### src/rtl/hex_scan_driver.sv
// rtl/hex_scan_driver.sv - time-multiplexed 4-digit hex display scanner
//
// Scans four hex digits out of a 16-bit display register, one digit slot
// every REFRESH_DIV clocks, in order 0,1,2,3. New values are staged in a
// shadow register and copied to the display only at the frame boundary
// (last cycle of slot 3), so a frame never shows a mix of old and new digits.
//
// Optional build macro: HEX_SCAN_BLANK_EN -- blank leading-zero digits 1..3.
//
// Ports:
//   clk         in   clock, rising edge
//   reset       in   asynchronous active-high reset
//   load        in   write strobe, value sampled on the edge where load=1
//   value       in   16 bits, value[3:0] is digit 0, value[15:12] is digit 3
//   digit       out  4 bits, current nibble to the 7-segment decoder {W,X,Y,Z}
//   an          out  4 bits, active-low anode enables, an[i]=0 lights digit i
//   pending     out  a loaded value is waiting for the frame boundary
//   frame_start out  one-cycle pulse in the first cycle of each frame
module hex_scan_driver #(
  parameter int REFRESH_DIV = 50000
) (
  input  logic        clk,
  input  logic        reset,
  input  logic        load,
  input  logic [15:0] value,
  output logic [3:0]  digit,
  output logic [3:0]  an,
  output logic        pending,
  output logic        frame_start
);

  localparam int CW = (REFRESH_DIV > 1) ? $clog2(REFRESH_DIV) : 1;
  localparam logic [CW-1:0] COUNT_MAX = CW'(REFRESH_DIV - 1);

  logic [CW-1:0] count;
  logic [1:0]    idx;
  logic [15:0]   display;
  logic [15:0]   shadow;
  logic          tick;
  logic          boundary;

  assign tick     = (count == COUNT_MAX);
  assign boundary = tick && (idx == 2'd3);

  always_ff @(posedge clk or posedge reset) begin
    if (reset) begin
      count       <= '0;
      idx         <= 2'd0;
      display     <= 16'h0000;
      shadow      <= 16'h0000;
      pending     <= 1'b0;
      frame_start <= 1'b0;
    end else begin
      count       <= tick ? '0 : count + CW'(1);
      idx         <= tick ? idx + 2'd1 : idx;
      frame_start <= boundary;
      if (boundary) begin
        // A load landing on the boundary bypasses the shadow entirely.
        if (load) begin
          display <= value;
        end else if (pending) begin
          display <= shadow;
        end
        pending <= 1'b0;
      end else if (load) begin
        shadow  <= value;
        pending <= 1'b1;
      end
    end
  end

  // Outputs derive only from registered state, so reset forces them at once
  // and load/value have no combinational path to the pins.
  assign digit = display[{idx, 2'b00} +: 4];

  always_comb begin
    an = ~(4'b0001 << idx);
`ifdef HEX_SCAN_BLANK_EN
    // Digit i>=1 is a leading zero when nibbles i..3 are all zero.
    case (idx)
      2'd1:    if (display[15:4]  == 12'h000) an = 4'b1111;
      2'd2:    if (display[15:8]  == 8'h00)   an = 4'b1111;
      2'd3:    if (display[15:12] == 4'h0)    an = 4'b1111;
      default: ;
    endcase
`endif
  end

endmodule
### config.mk
export PLATFORM = asap7
export DESIGN_NAME = hex_scan_driver
export DESIGN_NICKNAME = d
export VERILOG_FILES = /design/src/rtl/hex_scan_driver.sv
export SDC_FILE = /design/constraint.sdc
export NUM_CORES = 1
export LEC_CHECK = 0
export ABC_CLOCK_PERIOD_IN_PS = 920
export BUFFER_PORTS_ARGS = -buffer_cell BUFx4_ASAP7_75t_R
export CAP_MARGIN = 15
export CORE_UTILIZATION = 45
export CORNER = TC
export CTS_BUF_LIST = BUFx8_ASAP7_75t_R
export CTS_CLUSTER_DIAMETER = 50
export DETAILED_ROUTE_END_ITERATION = 8
export GPL_ROUTABILITY_DRIVEN = 0
export GPL_TIMING_DRIVEN = 0
export PLACE_DENSITY_LB_ADDON = 0.25
export SLEW_MARGIN = 10
export SYNTH_ARGS = -nofsm -noshare
export SYNTH_HDL_FRONTEND = slang
export SYNTH_SLANG_ARGS = --single-unit
### constraint.sdc
# times in ps, capacitances in fF
create_clock -name clk -period 920 [get_ports clk]
set_input_delay 184 -clock clk [delete_from_list [all_inputs] [get_ports clk]]
set_output_delay 184 -clock clk [all_outputs]
set_load 2 [all_outputs]
Word-level counts from Yosys, hierarchy flattened:

Cells that the tools add are included.

* bits of input ports: 19
* register bits: 52
* word-level logic and storage cells: 24

* eq/ne operators: 2
* $add $sub $neg: 2
* multiplexer cells: 5
* reduce and logical (&&, ||, !) cells: 5
* shifts and indexed selects: 2
* bitwise operators: 2

Operators by type and width (count)
* $mux W16: 3
* $add A16 B1 Y16 const B: 1
* $eq A16 B16 Y1 const B: 1
* $shiftx A16 B5 Y4: 1
* $not A4 Y4: 1
* $reduce_and A2 Y1: 2
* $reduce_bool A2 Y1: 2
* $shl A1 B2 Y4 const A: 1
* $add A2 B1 Y2 const B: 1
* $eq A2 B2 Y1 const B: 1
* $mux W1: 2
* $logic_and A1 B1 Y1: 1
* $not A1 Y1: 1

Logic depth before layout (Yosys ltp):

* depth after elaboration: 4
* mapped depth: 7

Least setup slack after synthesis:

Ideal clock, no wire load.

* kind: input-to-reg
* start point: in load
* end point: reg display[15]
* slack: 513.2 ps
* path buffers: 3
* arrival: 399.1 ps
* setup time: 7.7 ps
* cell stages on the path: 7
* cells stage by stage: BUFx2 INVx1 NAND2x1 AND5x1 BUFx2 BUFx2 OAI22x1

* longest elaborated chain between the ends: 2
* elaborated cells between the ends (all ways): 3

RTL lines
* start: declaration: line 24 `input logic load,`
* $reduce_bool A2 Y1 (no source line)
* $reduce_and A2 Y1 (no source line)
* end signal: assignment: line 60 `display <= value;`
* end signal: assignment: line 62 `display <= shadow;`
* end: declaration: line 37 `logic [15:0] display;`

Parallel ways exist; a longest one is shown, timed or not.
A chain may end at the register's enable or synchronous reset.

Final worst setup path:

* start point: reg idx[0]
* end point: out digit[1]

* longest elaborated chain between the ends: 1

RTL lines
* start: declaration: line 36 `logic [1:0] idx;`
* start signal: assignment: line 55 `idx <= tick ? idx + 2'd1 : idx;`
* $shiftx A16 B5 Y4: line 74 `assign digit = display[{idx, 2'b00} +: 4];`
* end: declaration: line 26 `output logic [3:0] digit,`

Every way passes these cells.

==> impl_metrics.py <==
metrics = {
    "clocking": {
        "htree_levels": 2,
        "cts.sinks": 52,
        "post-cts-setup-buffers": 0,
        "cts.clk_slew.worst_paths_ps": 19,
        "ctsResizeCount": 0,
        "root_buffer": "BUFx8",
        "cts_inserted_buffers": 5,
        "cts_hold_buf": 0,
        "cts_tree": "done",
        "clock_path_buffers": 2,
        "clkLatencyLatePin_ps": 50,
    },
    "yosys": {
        "syn_area_per_cell_um2": 0.1441,
        "ys_ff_latch": 52,
        "synth_top_cells_by_count": "DFFASRHQNx1 (52), INVx1 (45), NAND2x1 (42), OA211x2 (21), OR5x1 (19)",
        "synth_most_common_cell": "DFFASRHQNx1",
        "synthTopCellsByArea": "DFFASRHQNx1 (45%), NAND2x1 (8.4%), OA211x2 (5.6%)",
        "syn_area_um2": 43.67,
        "ys_warn_count": 1,
        "synth_cells": 303,
        "synthFlopType": "DFFASRHQNx1",
        "synth_async_sr_flop_share": 1.000,
        "ys_seq_area_frac": 0.4514,
        "synth.distinct_cells": 27,
        "synth.top_cell.area_share": 0.4514,
        "synth_top_cell_by_area": "DFFASRHQNx1",
    },
    "timing": {
        "max_freq_mhz": 2125,
        "setup_viol": 0,
        "worstMarginPinSlew_ps": 114.8,
        "finalCritPeriodShare": 0.5115,
        "rsz0062_at_grt": "false",
        "hold_viol": 0,
        "setup_tns_ps": 0,
        "layout_min_cycle_time_ps": 470.6,
        "relSlewSlack": 0.6414,
        "finClkSkew_ps": 3.716,
        "final_max_slew_viol_count": 0,
    },
    "detailed_routing": {
        "drc": 0,
        "totalWireLength_um": 805,
        "routed_via_density": 6.509,
        "dr.pass1.iters": 3,
        "vias": 3007,
        "drt-wirelength-per-cell_um": 1.742,
        "final_antenna_net_count": 0,
        "initialDrtViolationCount": 51,
    },
    "power": {
        "comb_power_share": 0.141,
        "p_clk_frac": 0.382,
        "power_uw": 114.2,
        "p_int_uw": 83.05,
        "ir_worst_vdd_uv": 832.5,
        "p_per_area_mw_per_mm2": 2186,
        "switching_power_uw": 31.12,
        "switching_share": 0.2725,
        "leakage_nw": 41.87,
        "p_seq_frac": 0.477,
    },
    "hold_path": {
        "hold_depth": 1,
        "hold_start": "display[15]",
        "hp-class": "reg -> reg",
    },
    "grt": {
        "grt_overflow": 0,
        "grt_pass1_vias": 2870,
        "grt_usage": 0.07280,
        "grt_pass1_wl_um": 1311,
        "grt_max_degree": 29,
    },
    "status": {
        "status": "completed",
    },
    "worst_setup_path": {
        "regToRegStartpoint": "count[0]",
        "start_kind": "flip-flop",
        "end_kind": "output pin",
        "critPathRequiredTime_ps": 736,
        "crit_type": "reg -> out",
        "worstPathMaxFanout": 10,
        "reg2reg_depth": 6,
        "crit_path_start": "idx[0]",
        "crit_arrival_ps": 287,
    },
    "finish": {
        "drive_gt1_frac": 0.3231,
        "fillCellCount": 528,
        "antennaDiodeCount": 0,
        "syn_to_final_growth_pct": 19.67,
        "layout.nets": 408,
    },
    "die": {
        "core_um2": 95.00,
        "start_util": 0.4596,
        "dieArea_um2": 140.4,
        "num_rows": 36,
        "die-width_um": 11.85,
        "fp.dieH_um": 11.85,
        "io_pins": 29,
    },
    "placed_design": {
        "dp_hpwl_um": 602.3,
        "io_buffer_count": 27,
    },
    "run": {
        "max_cap_viol_count": 0,
    },
}
[critical path, stage by stage (launching register included)]
cell and delay [ps]:
DFFASRHQNx1 56, BUFx2 34, BUFx2 39, INVx1 39, OAI21x1 16, AO21x1 23
BUFx4 27
[registers in the layout, summed over array words and instances (netlist names)]
| signal | cells |
|---|---|
| count | 16 |
| display | 16 |
| frame_start | 1 |
| idx | 2 |
| pending | 1 |
| shadow | 16 |
[logic make-up after synthesis]
group / Yosys count / synth area share
xor+xnor: 10 / 0.03673
buf+inv: 67 / 0.09015
compound gates: 67 / 0.1890
flops: 52 / 0.4514
simple gates: 106 / 0.2317
other cells: 1 / 0.001002
[cells in the final DEF, fill, tap and decap left out, types with 6 or more instances in the layout]
cell type / instances
BUFx2: 17
BUFx4: 27
BUFx8: 6
DFFASRHQNx1: 52
INVx1: 44
NAND2x1: 42
OA211x2: 21
OA21x2: 8
OA22x2: 8
OAI21x1: 9
OAI22x1: 16
OR2x2: 15
OR3x1: 6
OR4x1: 7
OR5x1: 19
TIEHIx1: 52
XNOR2x2: 7
[final timing paths]
check | to | slack, ps
max reg2reg | count[14] | 582
max in group asynchronous | shadow[8] | 678
min in group asynchronous | count[0] | 164
min | display[15] | 57
max | digit[1] | 449
min reg2reg | display[15] | 57
[layer usage]
metal / global-route usage / wire, um / vias up
M7: 0 / 0 / -
M6: 0 / 0 / 0
M5: 0.01687 / 18 / 0
M4: 0.01628 / 62 / 28
M3: 0.1594 / 419 / 167
M2: 0.1606 / 304 / 1646
M1: - / - / 1166
[final cells by class]
class	count	area, um^2	area share
Tie cell	52	2.274	0.04353
Inverter	45	1.983	0.03795
Clock inverter	2	0.1166	0.002232
Timing Repair Buffer	28	3.076	0.05887
Tap cell	72	2.100	0.04018
Clock buffer	6	1.050	0.02009
Buffer	22	1.968	0.03767
Sequential cell	52	19.71	0.3772
Multi-Input combinational cell	183	19.97	0.3823
[power groups by stage]
stage | Sequential, mW | Combinational (mW) | Clock, mW
2_1_floorplan | 0.0557 | 0.0121 | 0
3_3_place_gp | 0.0559 | 0.0155 | 0
3_5_place_dp | 0.0558 | 0.0161 | 0
4_1_cts | 0.0545 | 0.0161 | 0.0445
5_1_grt | 0.0545 | 0.0170 | 0.0460
6_report | 0.0545 | 0.0162 | 0.0436
[through the flow]
step                  util  cells  hold slack (ps)  instance area [um^2]  worst slack [ps]
floorplan                -    354            54.51                 45.90             513.2
global placement    0.5342    453            57.27                 50.75             485.9
detailed placement  0.5378    454            57.55                 51.09             485.0
CTS                 0.5500    462            57.08                 52.25             450.2
global route        0.5500    462            58.82                 52.25             439.8
finish              0.5500    462            56.91                 52.25             449.4
Note: power is estimated with default switching activity, not from simulation.
